## src/rtl/pc_fifo_reader_pkg.sv

```systemverilog
// Shared types and constants for the PC/instruction-field FIFO read endpoint.
// Word width, FSM state encoding and default depth live here.
package pc_fifo_reader_pkg;

  localparam int WORD_W    = 11;
  localparam int DEPTH_DEF = 8;

  typedef enum logic [1:0] {
    IDLE    = 2'd0,
    WAIT    = 2'd1,
    PRESENT = 2'd2
  } state_t;

endpackage

```

## src/rtl/pc_fifo_mem.sv

```systemverilog
// DEPTH x WORD_W register array.
// Synchronous write, combinational read, no reset on contents.
module pc_fifo_mem
  import pc_fifo_reader_pkg::*;
#(
  parameter int DEPTH = DEPTH_DEF,
  parameter int AW    = $clog2(DEPTH)
) (
  input  logic              clk,
  input  logic              we,
  input  logic [AW-1:0]     waddr,
  input  logic [WORD_W-1:0] wdata,
  input  logic [AW-1:0]     raddr,
  output logic [WORD_W-1:0] rdata
);

  logic [WORD_W-1:0] mem [DEPTH];

  always_ff @(posedge clk) begin
    if (we) begin
      mem[waddr] <= wdata;
    end
  end

  assign rdata = mem[raddr];

endmodule

```

## src/rtl/pc_fifo_reader.sv

```systemverilog
// Read-side endpoint of the 11-bit PC FIFO path: storage, occupancy,
// request/present/acknowledge FSM and sticky error flags.
module pc_fifo_reader
  import pc_fifo_reader_pkg::*;
#(
  parameter int DEPTH = DEPTH_DEF,
  parameter int AW    = $clog2(DEPTH)
) (
  input  logic              clk,
  input  logic              clear,
  input  logic              push,
  input  logic [WORD_W-1:0] push_data,
  input  logic              rd_req,
  input  logic              rd_ack,
  output logic [WORD_W-1:0] P,
  output logic              p_valid,
  output logic [AW:0]       count,
  output logic              empty,
  output logic              full,
  output logic              ovf_err,
  output logic              udf_err
);

  localparam logic [AW:0] CNT_MAX = (AW+1)'(DEPTH);
  localparam logic [AW:0] CNT_ONE = (AW+1)'(1);
  localparam logic [AW-1:0] PTR_ONE = AW'(1);

  state_t            state;
  state_t            state_n;
  logic [AW-1:0]     wptr;
  logic [AW-1:0]     rptr;
  logic [WORD_W-1:0] rdata;
  logic              pop;
  logic              udf_set;
  logic              accept;
  logic              ovf_set;

  pc_fifo_mem #(
    .DEPTH(DEPTH),
    .AW   (AW)
  ) u_mem (
    .clk  (clk),
    .we   (accept),
    .waddr(wptr),
    .wdata(push_data),
    .raddr(rptr),
    .rdata(rdata)
  );

  always_ff @(posedge clk) begin
    if (clear) begin
      state <= IDLE;
    end else begin
      state <= state_n;
    end
  end

  // empty reflects occupancy at cycle start, so a same-cycle push
  // can never be popped: the word is seen one cycle later.
  always_comb begin
    state_n = state;
    pop     = 1'b0;
    udf_set = 1'b0;
    unique case (state)
      IDLE: begin
        if (rd_req) begin
          if (!empty) begin
            pop     = 1'b1;
            state_n = PRESENT;
          end else begin
            udf_set = 1'b1;
            state_n = WAIT;
          end
        end
      end
      WAIT: begin
        if (!empty) begin
          pop     = 1'b1;
          state_n = PRESENT;
        end
      end
      PRESENT: begin
        if (rd_ack) begin
          if (rd_req && !empty) begin
            pop = 1'b1;
          end else begin
            state_n = IDLE;
          end
        end
      end
      default: state_n = IDLE;
    endcase
  end

  always_comb begin
    p_valid = (state == PRESENT);
    empty   = (count == '0);
    full    = (count == CNT_MAX);
    accept  = push && (!full || pop);
    ovf_set = push && full && !pop;
  end

  always_ff @(posedge clk) begin
    if (clear) begin
      P       <= '0;
      wptr    <= '0;
      rptr    <= '0;
      count   <= '0;
      ovf_err <= 1'b0;
      udf_err <= 1'b0;
    end else begin
      if (pop) begin
        P    <= rdata;
        rptr <= rptr + PTR_ONE;
      end
      if (accept) begin
        wptr <= wptr + PTR_ONE;
      end
      unique case ({accept, pop})
        2'b10:   count <= count + CNT_ONE;
        2'b01:   count <= count - CNT_ONE;
        default: count <= count;
      endcase
      if (ovf_set) begin
        ovf_err <= 1'b1;
      end
      if (udf_set) begin
        udf_err <= 1'b1;
      end
    end
  end

endmodule

```

## config.mk

```make
export PLATFORM = asap7
export DESIGN_NAME = pc_fifo_reader
export DESIGN_NICKNAME = d
export VERILOG_FILES = /design/src/rtl/pc_fifo_reader_pkg.sv /design/src/rtl/pc_fifo_mem.sv /design/src/rtl/pc_fifo_reader.sv
export SDC_FILE = /design/constraint.sdc
export NUM_CORES = 1
export LEC_CHECK = 0
export BUFFER_PORTS_ARGS = -buffer_cell BUFx2_ASAP7_75t_R
export CORE_ASPECT_RATIO = 1.5
export CORE_MARGIN = 1.5
export CORE_UTILIZATION = 55
export CORNER = WC
export CTS_BUF_LIST = BUFx2_ASAP7_75t_R
export DETAILED_ROUTE_END_ITERATION = 8
export PLACE_DENSITY = 0.75
export SYNTH_ARGS = -nofsm -noshare
export SYNTH_HDL_FRONTEND = slang
export SYNTH_HIERARCHICAL = 1
export SYNTH_MINIMUM_KEEP_SIZE = 0
export SYNTH_SLANG_ARGS = --single-unit
```

## constraint.sdc

```tcl
# times in ps, capacitances in fF
create_clock -name clk -period 640 [get_ports clk]
set_input_delay 128 -clock clk [delete_from_list [all_inputs] [get_ports clk]]
set_output_delay 128 -clock clk [all_outputs]
set_load 10 [all_outputs]
```

## asap7_excerpts/config.mk

```make
# Some lines of asap7/config.mk
# The design's config.mk overrides what is set with ?=.
export DONT_USE_CELLS          = *x1p*_ASAP7* *xp*_ASAP7*
export DONT_USE_CELLS          += SDF* ICG*
export PLACE_DENSITY ?= 0.60
export MIN_ROUTING_LAYER       ?= M2
export MIN_CLK_ROUTING_LAYER   ?= M4
export MAX_ROUTING_LAYER       ?= M7
```

## asap7_excerpts/tech.lef

```lef
# Some lines of asap7/lef/asap7_tech_1x_201209.lef
LAYER M2
  TYPE ROUTING ;
  DIRECTION HORIZONTAL ;
  WIDTH 0.018 ;
  PITCH 0.045 0.036 ;
END M2
LAYER M3
  TYPE ROUTING ;
  DIRECTION VERTICAL ;
  PITCH 0.036 ;
  WIDTH 0.018 ;
END M3
LAYER M4
  TYPE ROUTING ;
  DIRECTION HORIZONTAL ;
  PITCH 0.048 ;
  WIDTH 0.024 ;
END M4
LAYER M5
  TYPE ROUTING ;
  DIRECTION VERTICAL ;
  PITCH 0.048 ;
  WIDTH 0.024 ;
END M5
LAYER M6
  TYPE ROUTING ;
  DIRECTION HORIZONTAL ;
  PITCH 0.064 ;
  WIDTH 0.032 ;
END M6
LAYER M7
  TYPE ROUTING ;
  DIRECTION VERTICAL ;
  PITCH 0.064 ;
  WIDTH 0.032 ;
  TYPE ROUTING ;
  DIRECTION VERTICAL ;
END M7
# Some lines of asap7/lef/asap7sc7p5t_28_R_1x_220121a.lef
SITE asap7sc7p5t
  CLASS CORE ;
  SIZE 0.054 BY 0.270 ;
END asap7sc7p5t
```

## asap7_excerpts/setRC.tcl

```tcl
# Some lines of asap7/setRC.tcl
# Resistance in kohm and capacitance in fF, per um of wire. Final timing uses extracted values instead.
set_layer_rc -layer M2 -resistance 4.62311E-02 -capacitance 1.84542E-01
set_layer_rc -layer M3 -resistance 3.63251E-02 -capacitance 1.53955E-01
set_layer_rc -layer M4 -resistance 2.03083E-02 -capacitance 1.89434E-01
set_layer_rc -layer M5 -resistance 1.93005E-02 -capacitance 1.71593E-01
set_layer_rc -layer M6 -resistance 1.18619E-02 -capacitance 1.76146E-01
set_layer_rc -layer M7 -resistance 1.25311E-02 -capacitance 1.47030E-01
set_wire_rc -signal -resistance 3.23151E-02 -capacitance 1.73323E-01
set_wire_rc -clock -resistance 5.13971E-02 -capacitance 1.44549E-01
```

## asap7_excerpts/cells.lib

```liberty
/* Parts of the Liberty data used for synthesis and timing (excerpt, values as in the source). It
   holds, for a selection of cell families, the type with the most total area after synthesis (run
   1). It also covers part of the worst setup path after synthesis (run 1). Some of that path's arcs
   have their delay table, with only the index points near the path's slews and loads. Where several
   tables fit an arc's edges, the slowest sets its delay; tables that set no delay on this path are
   left out. Further tables are examples, with their first few index points only. All files have the
   units and conditions of the first. Other cells, attributes and tables are omitted. */
/* asap7/lib/NLDM/asap7sc7p5t_INVBUF_RVT_SS_nldm_220122.lib.gz */
library (asap7sc7p5t_INVBUF_RVT_SS_nldm_211120) {
  delay_model : table_lookup;
  capacitive_load_unit (1,ff);
  leakage_power_unit : "1pW";
  time_unit : "1ps";
  voltage_unit : "1V";
  input_threshold_pct_fall : 50;
  input_threshold_pct_rise : 50;
  nom_temperature : 100;
  nom_voltage : 0.63;
  output_threshold_pct_fall : 50;
  output_threshold_pct_rise : 50;
  slew_lower_threshold_pct_fall : 10;
  slew_lower_threshold_pct_rise : 10;
  slew_upper_threshold_pct_fall : 90;
  slew_upper_threshold_pct_rise : 90;
  operating_conditions (PVT_0P63V_100C) {
    process : 1;
    temperature : 100;
    voltage : 0.63;
  }
  lu_table_template (delay_template_7x7_x1) {
    variable_1 : input_net_transition;
    variable_2 : total_output_net_capacitance;
  }
  cell (BUFx3_ASAP7_75t_R) {
    area : 0.08748;
    pin (Y) {
      direction : output;
      function : "A";
      max_capacitance : 92.16;
      timing () {
        related_pin : "A";
        timing_sense : positive_unate;
        timing_type : combinational;
        cell_fall (delay_template_7x7_x1) {
          index_1 ("80, 160, 320");
          index_2 ("2.88, 5.76");
          values ( \
            "51.3206, 57.2445", \
            "65.5229, 72.0153", \
            "83.8899, 91.0093" \
          );
        }
      }
    }
    pin (A) {
      direction : input;
      capacitance : 0.587707;
    }
  }
}
/* asap7/lib/NLDM/asap7sc7p5t_OA_RVT_SS_nldm_211120.lib.gz */
library (asap7sc7p5t_OA_RVT_SS_nldm_211120) {
  lu_table_template (delay_template_7x7_x1) {
    variable_1 : input_net_transition;
    variable_2 : total_output_net_capacitance;
  }
  cell (OA211x2_ASAP7_75t_R) {
    area : 0.11664;
    leakage_power () {
      value : 2244.72;
    }
    pin (Y) {
      direction : output;
      function : "(A1 * B * C) + (A2 * B * C)";
      max_capacitance : 92.16;
    }
    pin (A1) {
      direction : input;
      capacitance : 0.452518;
    }
    pin (A2) {
      direction : input;
      capacitance : 0.481403;
    }
    pin (B) {
      direction : input;
      capacitance : 0.364942;
    }
    pin (C) {
      direction : input;
      capacitance : 0.375156;
    }
  }
  cell (OA21x2_ASAP7_75t_R) {
    area : 0.10206;
    pin (Y) {
      direction : output;
      function : "(A1 * B) + (A2 * B)";
      max_capacitance : 92.16;
      timing () {
        related_pin : "A1";
        timing_sense : positive_unate;
        timing_type : combinational;
        cell_rise (delay_template_7x7_x1) {
          index_1 ("10, 20");
          index_2 ("1.44, 2.88");
          values ( \
            "31.7284, 37.5386", \
            "35.1807, 40.9632" \
          );
        }
      }
    }
    pin (A1) {
      direction : input;
      capacitance : 0.513005;
    }
    pin (A2) {
      direction : input;
      capacitance : 0.542924;
    }
    pin (B) {
      direction : input;
      capacitance : 0.531608;
    }
  }
}
/* asap7/lib/NLDM/asap7sc7p5t_SEQ_RVT_SS_nldm_220123.lib */
library (asap7sc7p5t_SEQ_RVT_SS_nldm_220123) {
  lu_table_template (delay_template_7x7) {
    variable_1 : input_net_transition;
    variable_2 : total_output_net_capacitance;
  }
  power_lut_template (passive_power_template_7x1) {
    variable_1 : input_transition_time;
  }
  cell (DFFHQNx1_ASAP7_75t_R) {
    area : 0.2916;
    leakage_power () {
      value : 3148.24;
    }
    pin (QN) {
      direction : output;
      function : "IQN";
      max_capacitance : 46.08;
      timing () {
        related_pin : "CLK";
        timing_sense : non_unate;
        timing_type : rising_edge;
        cell_rise (delay_template_7x7) {
          index_1 ("5, 10");
          index_2 ("2.88, 5.76");
          values ( \
            "89.0468, 110.158", \
            "90.8545, 111.962" \
          );
        }
      }
    }
    pin (CLK) {
      direction : input;
      capacitance : 0.446638;
      internal_power () {
        when : "(!D * !QN)";
        fall_power (passive_power_template_7x1) {
          index_1 ("5, 10");
          values ( \
            "0.451302, 0.449199" \
          );
        }
      }
    }
    pin (D) {
      direction : input;
      capacitance : 0.524726;
    }
    ff (IQN,IQNN) {
      clocked_on : "CLK";
      next_state : "!D";
    }
  }
}
/* asap7/lib/NLDM/asap7sc7p5t_SIMPLE_RVT_SS_nldm_211120.lib.gz */
library (asap7sc7p5t_SIMPLE_RVT_SS_nldm_211120) {
  lu_table_template (delay_template_7x7_x1) {
    variable_1 : input_net_transition;
    variable_2 : total_output_net_capacitance;
  }
  power_lut_template (power_template_7x7_x1) {
    variable_1 : input_transition_time;
    variable_2 : total_output_net_capacitance;
  }
  cell (AND4x1_ASAP7_75t_R) {
    area : 0.10206;
    pin (Y) {
      direction : output;
      function : "(A * B * C * D)";
      max_capacitance : 46.08;
      timing () {
        related_pin : "C";
        timing_sense : positive_unate;
        timing_type : combinational;
        cell_rise (delay_template_7x7_x1) {
          index_1 ("40, 80, 160");
          index_2 ("0.72, 1.44");
          values ( \
            "49.8562, 56.3401", \
            "56.5809, 63.245", \
            "67.1989, 74.1178" \
          );
        }
      }
    }
    pin (A) {
      direction : input;
      capacitance : 0.553061;
    }
    pin (B) {
      direction : input;
      capacitance : 0.510941;
    }
    pin (C) {
      direction : input;
      capacitance : 0.507309;
    }
    pin (D) {
      direction : input;
      capacitance : 0.526481;
    }
  }
  cell (FAx1_ASAP7_75t_R) {
    area : 0.20412;
    pin (CON) {
      direction : output;
      function : "(!A * !B) + (!A * !CI) + (!B * !CI)";
      max_capacitance : 46.08;
      timing () {
        related_pin : "CI";
        timing_sense : negative_unate;
        timing_type : combinational;
        when : "(!A * B)";
        cell_rise (delay_template_7x7_x1) {
          index_1 ("5, 10, 20");
          index_2 ("0.72, 1.44");
          values ( \
            "27.9516, 37.3704", \
            "29.31, 38.8267", \
            "32.0129, 41.5366" \
          );
        }
      }
    }
    pin (SN) {
      direction : output;
      function : "(A * B * !CI) + (A * !B * CI) + (!A * B * CI) + (!A * !B * !CI)";
      max_capacitance : 46.08;
    }
    pin (A) {
      direction : input;
      capacitance : 1.68142;
    }
    pin (B) {
      direction : input;
      capacitance : 1.83977;
    }
    pin (CI) {
      direction : input;
      capacitance : 1.3961;
    }
  }
  cell (NAND2x1_ASAP7_75t_R) {
    area : 0.08748;
    leakage_power () {
      value : 1019.9;
    }
    pin (Y) {
      direction : output;
      function : "(!A) + (!B)";
      max_capacitance : 46.08;
      internal_power () {
        related_pin : "B";
        rise_power (power_template_7x7_x1) {
          index_1 ("5, 10, 20");
          index_2 ("0.72, 1.44, 2.88");
          values ( \
            "0.154834, 0.159677, 0.1632", \
            "0.148475, 0.154539, 0.158739", \
            "0.143537, 0.146808, 0.152931" \
          );
        }
      }
    }
    pin (A) {
      direction : input;
      capacitance : 0.924899;
    }
    pin (B) {
      direction : input;
      capacitance : 0.924444;
    }
  }
  cell (OR3x1_ASAP7_75t_R) {
    area : 0.08748;
    pin (Y) {
      direction : output;
      function : "(A) + (B) + (C)";
      max_capacitance : 46.08;
      timing () {
        related_pin : "A";
        timing_sense : positive_unate;
        timing_type : combinational;
        cell_rise (delay_template_7x7_x1) {
          index_1 ("20, 40");
          index_2 ("0.72, 1.44, 2.88");
          values ( \
            "24.4764, 29.3513, 38.6338", \
            "29.8602, 34.7739, 44.2274" \
          );
        }
      }
    }
    pin (A) {
      direction : input;
      capacitance : 0.549179;
    }
    pin (B) {
      direction : input;
      capacitance : 0.510903;
    }
    pin (C) {
      direction : input;
      capacitance : 0.511424;
    }
  }
}
```

### Use of the excerpt's cells after synthesis (run 1)

Instances and area
* DFFHQNx1: number 113, area 32.951 um^2
* NAND2x1: number 81, area 7.086 um^2
* OA211x2: number 58, area 6.765 um^2
* OA21x2: number 41, area 4.184 um^2
* BUFx3: number 10, area 0.875 um^2
* AND4x1: number 3, area 0.306 um^2
* OR3x1: number 3, area 0.262 um^2
* FAx1: number 1, area 0.204 um^2
* types not in the excerpt (23): number 302, area 25.544 um^2
* all cells: number 612, area 78.178 um^2

### Cell delays on the worst setup path before layout (run 1)

OpenSTA, ideal clock, no wires.

* kind: register to register
* launch clock arrival: 0.0 ps

Arc by arc
* DFFHQNx1: pins CLK to QN, transitions rise to rise, slew at the input 0.0 ps, output load 4.10 fF, arc delay 96.1 ps, arrival at the output 96.1 ps
* AND4x1: pins C to Y, transitions rise to rise, slew at the input 75.0 ps, output load 1.12 fF, arc delay 59.4 ps, arrival at the output 155.6 ps
* BUFx6f: pins A to Y, transitions rise to rise, slew at the input 29.7 ps, output load 14.20 fF, arc delay 42.7 ps, arrival at the output 198.3 ps
* AOI211x1: pins C to Y, transitions rise to fall, slew at the input 39.8 ps, output load 4.41 fF, arc delay 41.7 ps, arrival at the output 240.0 ps
* BUFx3: pins A to Y, transitions fall to fall, slew at the input 99.0 ps, output load 4.82 fF, arc delay 58.8 ps, arrival at the output 298.8 ps
* AND2x2: pins B to Y, transitions fall to fall, slew at the input 26.8 ps, output load 1.40 fF, arc delay 36.0 ps, arrival at the output 334.8 ps
* FAx1: pins CI to CON, transitions fall to rise, slew at the input 15.4 ps, output load 1.08 fF, arc delay 35.5 ps, arrival at the output 370.3 ps
* FAx1: pins CON to SN, transitions rise to fall, slew at the input 89.2 ps, output load 0.58 fF, arc delay 31.5 ps, arrival at the output 401.8 ps
* INVx1: pins A to Y, transitions fall to rise, slew at the input 60.7 ps, output load 1.00 fF, arc delay 26.7 ps, arrival at the output 428.5 ps
* OR3x1: pins A to Y, transitions rise to rise, slew at the input 31.7 ps, output load 0.51 fF, arc delay 26.2 ps, arrival at the output 454.7 ps
* AND3x1: pins C to Y, transitions rise to rise, slew at the input 17.3 ps, output load 0.51 fF, arc delay 35.2 ps, arrival at the output 489.8 ps
* OA21x2: pins A1 to Y, transitions rise to rise, slew at the input 17.4 ps, output load 0.52 fF, arc delay 30.6 ps, arrival at the output 520.5 ps

* data arrival time: 520.5 ps
* data required time: 611.7 ps
* slack: 91.3 ps

==> results of run 1 <==
[per-layer routing]
metal / vias up / routed length [um]
M5: 0 / 25
M3: 206 / 712
M1: 2032 / -
M2: 2578 / 536
M6: 0 / 0
M7: - / 0
M4: 22 / 85
[cells by family (layout without fill, tap and decap cells)]
logic type,after synthesis,count (layout)
and+or+nand+nor,200,200
AOI/OAI and AO/OA,165,165
buffers and inverters,127,155
DFF,113,113
xor gates and xnor gates,6,6
adders and majority gates,1,1
[worst max path at each step]
stage                                startpoint                         to  cells past startpoint  slack [ps]
final                     count[2]$_SDFFE_PP0P_                       full                      4          94
after global routing      count[2]$_SDFFE_PP0P_                       full                      4          74
after CTS                 count[2]$_SDFFE_PP0P_                       full                      4          90
after detailed placement                 rd_ack  u_mem/mem[4][1]$_DFFE_PP_                      9          98
after global placement                   rd_ack  u_mem/mem[4][4]$_DFFE_PP_                      9         104
after floorplan           count[1]$_SDFFE_PP0P_      count[1]$_SDFFE_PP0P_                     10          91
[cells in the mapped netlist, types with 2 or more instances]
master,n
AND2x2,13
AND3x1,8
AND4x1,3
AND4x2,3
AO21x1,59
AOI21x1,2
BUFx12f,2
BUFx2,18
BUFx3,10
BUFx4f,2
BUFx6f,15
DFFHQNx1,113
INVx1,79
NAND2x1,81
NOR2x1,61
OA211x2,58
OA21x2,41
OR2x4,11
OR3x1,3
OR4x1,15
XNOR2x2,5
[metrics by stage]
stage	utilization (%)	hold slack [ps]	area [um^2]	power, mW
finish	58.7	23.2	81.7	0.645
global route	58.7	13.1	81.7	0.667
CTS	58.7	18.3	81.7	0.648
detailed placement	57.2	97.1	79.6	0.567
global placement	57.2	97.6	79.6	0.564
floorplan	-	94.7	78.2	0.560
[state kept, by name, summed over array words and instances (netlist names)]
| register | count |
|---|---|
| u_mem/mem | 88 |
| P | 11 |
| count | 4 |
| rptr | 3 |
| wptr | 3 |
| state | 2 |
| ovf_err | 1 |
| udf_err | 1 |
[area by class of cell]
type	instances	area, um^2
clock buffer	20	1.46
sequential	113	33.0
clock inverter	10	0.612
multi-input combinational	372	36.6
inverter	80	3.54
timing repair buffer	45	3.43
fill	741	57.4
tap	106	3.09
[power groups by stage]
stage	Sequential (mW)	Combinational (mW)	Clock (mW)
2_1_floorplan	0.289	0.271	0
3_3_place_gp	0.293	0.271	0
3_5_place_dp	0.293	0.274	0
4_1_cts	0.286	0.275	0.0866
5_1_grt	0.289	0.287	0.0913
6_report	0.286	0.274	0.0853
==> flow_summary_export.csv, run 1 <==
group,metric,value,unit
run_status,status,"finished, final reports clean",
sta,hold_viol_final,0,
run,max_cap_violations,0,
global_routing,grt.m3_usage,16.7,%
route,drc,0,
clock_network,tritoncts,"built",
die,die_y,17.6,um
placed_design,io_buffers,35,
setup_path,r2r_slack,97,ps
clock_network,htree_levels,4,
global_routing,grt_overflow_total,0,
yosys,postSynthCellCount,612,
power,pwr_density_cell,7900,mW/mm^2
sta,maxSlewHeadroom,32.7,%
route,via_per_inst,6.49,
sta,fin_ws,94.1,ps
yosys,syn_avg_cell_area,0.128,um^2
finish,drive_above_1_share,33.0,%
route,via_count,4838,
global_routing,grt_pass1_wl,2200,um
global_routing,grt_max_degree,40,
sta,finalCritPeriodShare,85.3,%
yosys,synthFlopType,"DFFHQNx1",
sta,fmax,1.83,GHz
yosys,yosys.area.top_type,"DFFHQNx1",
setup_path,critPathMaxStageDelay,114,ps
clock_network,postCtsSetupBuffers,0,
global_routing,use_m4,2.28,%
setup_path,criticalPathCategory,"reg -> out",
clock_network,post_cts_resized,0,
power,swShare,36.8,%
setup_path,worstPathCellList,"NAND3x1 -> OR2x2 -> INVx1 -> BUFx2",
setup_path,reg2reg_from,"rptr[0]$_SDFFE_PP0P_",
placed_design,dp_hpwl,916,um
yosys,synthXorXnorAreaFrac,1.25,%
global_routing,top_usage_layer,"M3",
setup_path,critPathTopFamily,"flip-flops",
yosys,ys_top_cells_by_area,"DFFHQNx1 42%, NAND2x1 9.1%, OA211x2 8.7%",
power,p_switching,0.238,mW
placed_design,gp_congestion,0.528,
die,die_x,12.7,um
finish,diodes,0,
global_routing,grt_usage,7.62,%
finish,instances_no_fill,746,
yosys,synth-seq-cells,113,
clock_network,cts.sink_count,113,
setup_path,start_kind,"register",
finish,mostFrequentLayoutCell,"DFFHQNx1",
die,io_pins,36,
sta,skew,13.6,ps
yosys,synth_comb_area_leader,"simple AND/OR/NAND/NOR gates",
clock_network,hold_buffers,0,
die,std_cell_rows,53,
route,drtIter0Drc,124,
setup_path,cp_max_fo,5,
global_routing,grt_pass1_vias,4612,
die,start_util,56.2,%
setup_path,r2r-end,"P[3]$_SDFFE_PP0P_",
power,vdd_drop_max,0.00353,V
route,drt-total-wl,1360,um
route,drtAntennaViolNets,0,
route,wl_per_cell,1.82,um
yosys,synth_compound_area_share,22.0,%
placed_design,place_ws,97.6,ps
sta,max_slew.worst_pin.slew,215,ps
placed_design,dp_cells,716,
power,p_seq_share,44.3,%
finish,area_delta_synth_final,4.46,%
setup_path,worstPathArrival,418,ps
clock_network,numCtsBuffers,17,
yosys,ys_warn_count,33,
clock_network,cts_root_buf,"BUFx2",
global_routing,use_m2,15.7,%
route,first_pass_iters,4,
clock_network,clock_latency,122,ps
setup_path,rr_worst_depth,7,
power,clock_power_share,13.2,%
die,core_area,139,um^2
min_path,holdCritPathClass,"in -> reg",
yosys,synth.net_count,629,
min_path,holdPathStages,2,
yosys,synthAdderAreaFrac,0.261,%
sta,finalSetupViolCount,0,
sta,fin_setup_tns,0,ps
yosys,ys_seq_area_share,42.1,%
sta,rsz0062_at_grt,"no",
yosys,synth_cell_types,31,
sta,slew_viol_final,0,
min_path,hold_path.startpoint,"clear",
clock_network,clk_pin_slew,49,ps
setup_path,critPathSlowestCell,"DFFHQNx1",
clock_network,clk_path_buf_depth,2,
setup_path,worstPathRequired,512,ps
yosys,synth.top_cell.area_share,42.1,%
min_path,holdPathEnd,"state[1]$_SDFFE_PP0P_",
power,p_int,0.407,mW
setup_path,crit_path_end_kind,"output port",
yosys,synthArstFlopShare,0,%
finish,nets,646,
power,comb_power_share,42.5,%
power,p_leak,953,nW
sta,fin_crit,546,ps
setup_path,critPathBufInv,2,
yosys,syn_area,78.2,um^2
die,die_area,224,um^2
yosys,synth-simple-area-share,23.3,%
finish,final_cell_mix,"113 x DFFHQNx1, 81 x NAND2x1, 78 x INVx1, 63 x BUFx2, 61 x NOR2x1",
Power figures use the tool's default switching activity.
==> run 2, diff against run 1 <==
--- a/config.mk
+++ b/config.mk
@@ -5,7 +5,9 @@
 export SDC_FILE = /design/constraint.sdc
 export NUM_CORES = 1
 export LEC_CHECK = 0
+export ABC_AREA = 1
 export BUFFER_PORTS_ARGS = -buffer_cell BUFx2_ASAP7_75t_R
+export CAP_MARGIN = 20
 export CORE_ASPECT_RATIO = 1.5
 export CORE_MARGIN = 1.5
 export CORE_UTILIZATION = 55
@@ -18,3 +20,4 @@
 export SYNTH_HIERARCHICAL = 1
 export SYNTH_MINIMUM_KEEP_SIZE = 0
 export SYNTH_SLANG_ARGS = --single-unit
+export TNS_END_PERCENT = 1
==> flow_summary_export.csv, run 2 <==
group,metric,value,unit
run_status,status,"finished, final reports clean",
yosys,syn_avg_cell_area,0.134,um^2
global_routing,grt_max_degree,68,
sta,maxSlewHeadroom,6.39,%
yosys,ys_warn_count,33,
finish,final_cell_mix,"113 x DFFHQNx1, 75 x NAND2x1, 73 x AOI21x1, 72 x OA21x2, 60 x BUFx2",
setup_path,worstPathRequired,512,ps
die,start_util,56.3,%
yosys,synthArstFlopShare,0,%
placed_design,place_ws,101,ps
setup_path,cp_max_fo,6,
die,core_area,143,um^2
yosys,synth_comb_area_leader,"compound AO/OA/AOI/OAI gates",
clock_network,post_cts_resized,0,
min_path,holdCritPathClass,"in -> reg",
power,pwr_density_cell,8290,mW/mm^2
finish,fin_util,59.4,%
die,die_area,230,um^2
yosys,ys_top_cells_by_area,"DFFHQNx1 41%, AOI21x1 11%, OA21x2 9.1%",
die,die_y,17.8,um
sta,skew,12.0,ps
setup_path,crit_cells,4,
setup_path,start_kind,"register",
sta,finalCritPeriodShare,87.4,%
placed_design,gp_congestion,0.538,
sta,finalSetupViolCount,0,
setup_path,r2r_slack,90,ps
finish,drive_above_1_share,31.9,%
sta,fin_setup_tns,0,ps
placed_design,dp_hpwl,955,um
sta,fin_ws,80.3,ps
finish,mostFrequentLayoutCell,"DFFHQNx1",
placed_design,io_buffers,35,
route,drtIter0Drc,40,
setup_path,critPathSlowestCell,"DFFHQNx1",
yosys,synthXorXnorAreaFrac,0.398,%
sta,max_slew.worst_pin.slew,300,ps
yosys,ys_seq_area_share,40.9,%
finish,largest_register_ffs,88,
yosys,synthAdderAreaFrac,0.253,%
global_routing,grt_pass1_wl,2370,um
yosys,synth_compound_area_share,31.6,%
route,via_per_inst,6.56,
route,drc,0,
route,first_pass_iters,4,
yosys,synth_commonest_cells,"113 x DFFHQNx1, 75 x NAND2x1, 73 x AOI21x1, 72 x OA21x2, 54 x INVx1",
global_routing,grt_overflow_total,0,
clock_network,cts.sink_count,113,
sta,rsz0062_at_grt,"no",
yosys,postSynthCellCount,603,
setup_path,crit_path_end_kind,"output port",
sta,slew_viol_final,0,
route,drtAntennaViolNets,0,
setup_path,worstPathArrival,432,ps
yosys,synth.top_cell.area_share,40.9,%
power,p_leak,974,nW
yosys,synth.most_common_cell,"DFFHQNx1",
clock_network,postCtsSetupBuffers,0,
setup_path,critPathTopFamily,"buffers and inverters",
min_path,holdPathStages,3,
global_routing,grt_usage,7.97,%
yosys,synth-seq-cells,113,
yosys,synth-simple-area-share,18.5,%
die,io_pins,36,
setup_path,critPathBufInv,2,
clock_network,hold_buffers,0,
clock_network,htree_levels,4,
die,die_x,12.9,um
clock_network,numCtsBuffers,17,
power,vdd_drop_max,0.00303,V
sta,hold_slack,44.9,ps
sta,fmax,1.79,GHz
finish,n_fill_cell,781,
yosys,synth.net_count,620,
global_routing,grt_pass1_vias,4793,
clock_network,tritoncts,"built",
clock_network,clk_path_buf_depth,2,
sta,hold_viol_final,0,
finish,area_delta_synth_final,5.48,%
yosys,synth_cell_types,30,
finish,largest_register,"u_mem/mem",
yosys,syn_area,80.6,um^2
route,via_count,4901,
finish,diodes,0,
setup_path,worstPathCellList,"INVx2 -> OR3x1 -> NOR2x1 -> BUFx2",
finish,reg.largest.list,"u_mem/mem x88, P x11, count x4",
die,std_cell_rows,54,
yosys,synthFlopType,"DFFHQNx1",
finish,nets,644,
setup_path,rr_worst_depth,9,
clock_network,cts_root_buf,"BUFx2",
run,max_cap_violations,0,
route,wl_per_cell,1.91,um
setup_path,critPathMaxStageDelay,106,ps
sta,fin_crit,560,ps
clock_network,clk_pin_slew,48,ps
route,drt-total-wl,1430,um
setup_path,criticalPathCategory,"reg -> out",
clock_network,clock_latency,120,ps
yosys,yosys.area.top_type,"DFFHQNx1",
[run 2: metrics by stage]
stage / instance area, um^2 / power (mW) / std cells
floorplan: 80.6 / 0.585 / 603
global placement: 82.9 / 0.623 / 716
detailed placement: 82.9 / 0.626 / 716
CTS: 85.1 / 0.708 / 747
global route: 85.1 / 0.730 / 747
finish: 85.1 / 0.705 / 747
[run 2: kinds of logic (layout without fill, tap and decap cells)]
kind of cell               Yosys count  count (layout)
and+or+nand+nor                    157             157
adders and majority gates            1               1
xor gates and xnor gates             2               2
buffers and inverters               97             133
AOI/OAI and AO/OA                  233             233
DFF                                113             113
[run 2: area by class of cell]
cell class	count	area (um^2)	share of cell area, %
Clock inverter	10	0.598	0.703
Multi-Input combinational cell	393	40.9	48.1
Sequential cell	113	33.0	38.7
Tap cell	108	3.15	3.70
Timing Repair Buffer	41	3.05	3.58
Inverter	61	2.87	3.38
Clock buffer	21	1.53	1.80
[run 2: report_power, final]
| part | internal (mW) | switching (mW) |
|---|---|---|
| Sequential | 0.251 | 0.0356 |
| Combinational | 0.130 | 0.201 |
| Clock | 0.0288 | 0.0581 |
[run 2: final timing paths]
path | start | end
max | count[0]$_SDFFE_PP0P_ | full
min | clear | count[1]$_SDFFE_PP0P_
max reg2reg | count[3]$_SDFFE_PP0P_ | u_mem/mem[0][9]$_DFFE_PP_
min reg2reg | wptr[1]$_SDFFE_PP0P_ | wptr[1]$_SDFFE_PP0P_
[run 2: layer usage]
| layer | GRT usage [%] | wire, um | vias up |
|---|---|---|---|
| M7 | 0 | 0 | - |
| M6 | 0 | 0 | 0 |
| M5 | 1.72 | 21 | 0 |
| M4 | 2.64 | 88 | 20 |
| M3 | 16.9 | 751 | 181 |
| M2 | 17.3 | 568 | 2675 |
| M1 | - | - | 2025 |
[run 2: worst min-delay path: cells and delay by family]
| kind | cells | cell delay [ps] |
|---|---|---|
| compound gates | 2 | 37 |
| buf+inv | 1 | 27 |
==> run 3, diff against run 2 <==
--- a/config.mk
+++ b/config.mk
@@ -13,7 +13,9 @@
 export CORE_UTILIZATION = 55
 export CORNER = WC
 export CTS_BUF_LIST = BUFx2_ASAP7_75t_R
+export CTS_CLUSTER_SIZE = 16
 export DETAILED_ROUTE_END_ITERATION = 8
+export GPL_TIMING_DRIVEN = 0
 export PLACE_DENSITY = 0.75
 export SYNTH_ARGS = -nofsm -noshare
 export SYNTH_HDL_FRONTEND = slang
==> flow_summary_export.csv, run 3 (synthesis gave the netlist of run 2 again) <==
group,metric,value,unit
run,max_cap_violations,0,
power,vdd_drop_max,0.00329,V
clock_network,numCtsBuffers,17,
global_routing,grt_max_degree,17,
clock_network,tritoncts,"built",
global_routing,grt_overflow_total,0,
die,io_pins,36,
placed_design,gp_congestion,0.566,
global_routing,grt.m3_usage,19.5,%
sta,slew_viol_final,0,
sta,max_slew.worst_pin.slew,131,ps
setup_path,worstPathCellList,"NAND2x2 -> NOR2x2 -> NOR2x1 -> AOI21x1 -> AOI21x1 -> NAND2x2 -> NOR2x2 -> BUFx12f -> NOR2x1 -> AO21x2",
setup_path,critPathMaxStageDelay,123,ps
route,via_count,5169,
finish,drive_above_1_share,34.5,%
die,start_util,56.3,%
finish,area_delta_synth_final,9.80,%
finish,final_cell_mix,"113 x DFFHQNx1, 75 x NAND2x1, 73 x AOI21x1, 72 x OA21x2, 64 x BUFx2",
setup_path,crit_path_end_kind,"register",
power,p_switching,0.306,mW
setup_path,criticalPathCategory,"reg -> reg",
sta,finalSetupViolCount,0,
sta,skew,12.9,ps
global_routing,use_m2,16.8,%
sta,fmax,1.72,GHz
route,drc,0,
setup_path,worstPathRequired,737,ps
power,p_leak,1080,nW
route,drtIter0Drc,57,
finish,fin_util,61.8,%
global_routing,grt_pass1_vias,5123,
clock_network,htree_levels,4,
die,std_cell_rows,54,
finish,largest_register_ffs,88,
clock_network,clock_latency,123,ps
clock_network,cts.sink_count,113,
power,comb_power_share,47.8,%
power,pwr_density_cell,8130,mW/mm^2
global_routing,top_usage_layer,"M3",
placed_design,dp_hpwl,1210,um
die,die_y,17.8,um
clock_network,hold_buffers,0,
clock_network,clk_pin_slew,51,ps
sta,hold_viol_final,0,
route,drt-total-wl,1560,um
setup_path,critPathBufInv,1,
global_routing,use_m4,2.57,%
finish,nets,674,
setup_path,worstPathArrival,678,ps
power,p_int,0.413,mW
clock_network,cts_root_buf,"BUFx2",
run_status,status,"finished, final reports clean",
route,drtAntennaViolNets,0,
route,wl_per_cell,2.01,um
finish,mostFrequentLayoutCell,"DFFHQNx1",
sta,maxSlewHeadroom,59.1,%
setup_path,critPathSlowestCell,"DFFHQNx1",
finish,diodes,0,
clock_network,clk_path_buf_depth,2,
global_routing,grt_usage,8.65,%
die,die_area,230,um^2
finish,reg.largest.list,"u_mem/mem x88, P x11, count x4",
setup_path,critPathTopFamily,"simple AND/OR/NAND/NOR gates",
power,clock_power_share,12.4,%
die,die_x,12.9,um
setup_path,cp_max_fo,10,
global_routing,grt_pass1_wl,2530,um
die,core_area,143,um^2
sta,fin_crit,582,ps
sta,rsz0062_at_grt,"no",
route,via_per_inst,6.65,
route,first_pass_iters,3,
clock_network,postCtsSetupBuffers,0,
setup_path,start_kind,"register",
finish,largest_register,"u_mem/mem",
placed_design,io_buffers,35,
clock_network,post_cts_resized,0,
sta,fin_setup_tns,0,ps
power,swShare,42.5,%
power,p_seq_share,39.8,%
sta,finalCritPeriodShare,90.9,%
power,fin_total_pwr,0.720,mW
min_path,holdCritPathClass,"in -> reg",
run 3: metrics by stage:
| stage | hold WS (ps) | instances | setup WS, ps | area, um^2 |
|---|---|---|---|---|
| floorplan | 93.9 | 603 | 29.6 | 80.6 |
| global placement | 96.7 | 746 | 51.3 | 86.3 |
| detailed placement | 97.6 | 746 | 43.9 | 86.3 |
| CTS | 40.6 | 777 | 54.8 | 88.5 |
| global route | 33.3 | 777 | 33.1 | 88.5 |
| finish | 45.6 | 777 | 58.3 | 88.5 |
run 3: area by class of cell:
cell class | instances | area [um^2]
tap | 108 | 3.15
fill | 771 | 54.7
buffer | 36 | 3.97
multi-input combinational | 393 | 40.9
inverter | 61 | 2.81
clock buffer | 18 | 1.31
sequential | 113 | 33.0
timing repair buffer | 35 | 2.55
clock inverter | 13 | 0.889
run 3: tightest hold or removal path, cell delays in order:
cell     delay [ps]
BUFx2            29
AO21x1           27
AOI21x1          12
run 3: routing by layer:
metal	vias to the layer above	wire length, um
M1	2085	-
M2	2858	564
M3	194	864
M4	32	84
M5	0	49
M6	0	0
M7	-	0
run 3: worst paths after layout:
path | startpoint | end | slack (ps) | cells after the start
worst max-delay path | count[3]$_SDFFE_PP0P_ | u_mem/mem[0][8]$_DFFE_PP_ | 58 | 10
worst min-delay path | clear | rptr[2]$_SDFFE_PP0P_ | 46 | 3
worst max register to register | count[3]$_SDFFE_PP0P_ | u_mem/mem[0][8]$_DFFE_PP_ | 58 | 10
worst min register to register | wptr[1]$_SDFFE_PP0P_ | wptr[1]$_SDFFE_PP0P_ | 97 | 1
run 3: power groups by stage:
| stage | sequential [mW] | combinational (mW) | clock (mW) |
|---|---|---|---|
| 3_5_place_dp | 0.294 | 0.345 | 0 |
| 2_1_floorplan | 0.290 | 0.295 | 0 |
| 3_3_place_gp | 0.293 | 0.342 | 0 |
| 6_report | 0.286 | 0.344 | 0.0894 |
| 5_1_grt | 0.289 | 0.361 | 0.0957 |
| 4_1_cts | 0.286 | 0.346 | 0.0904 |
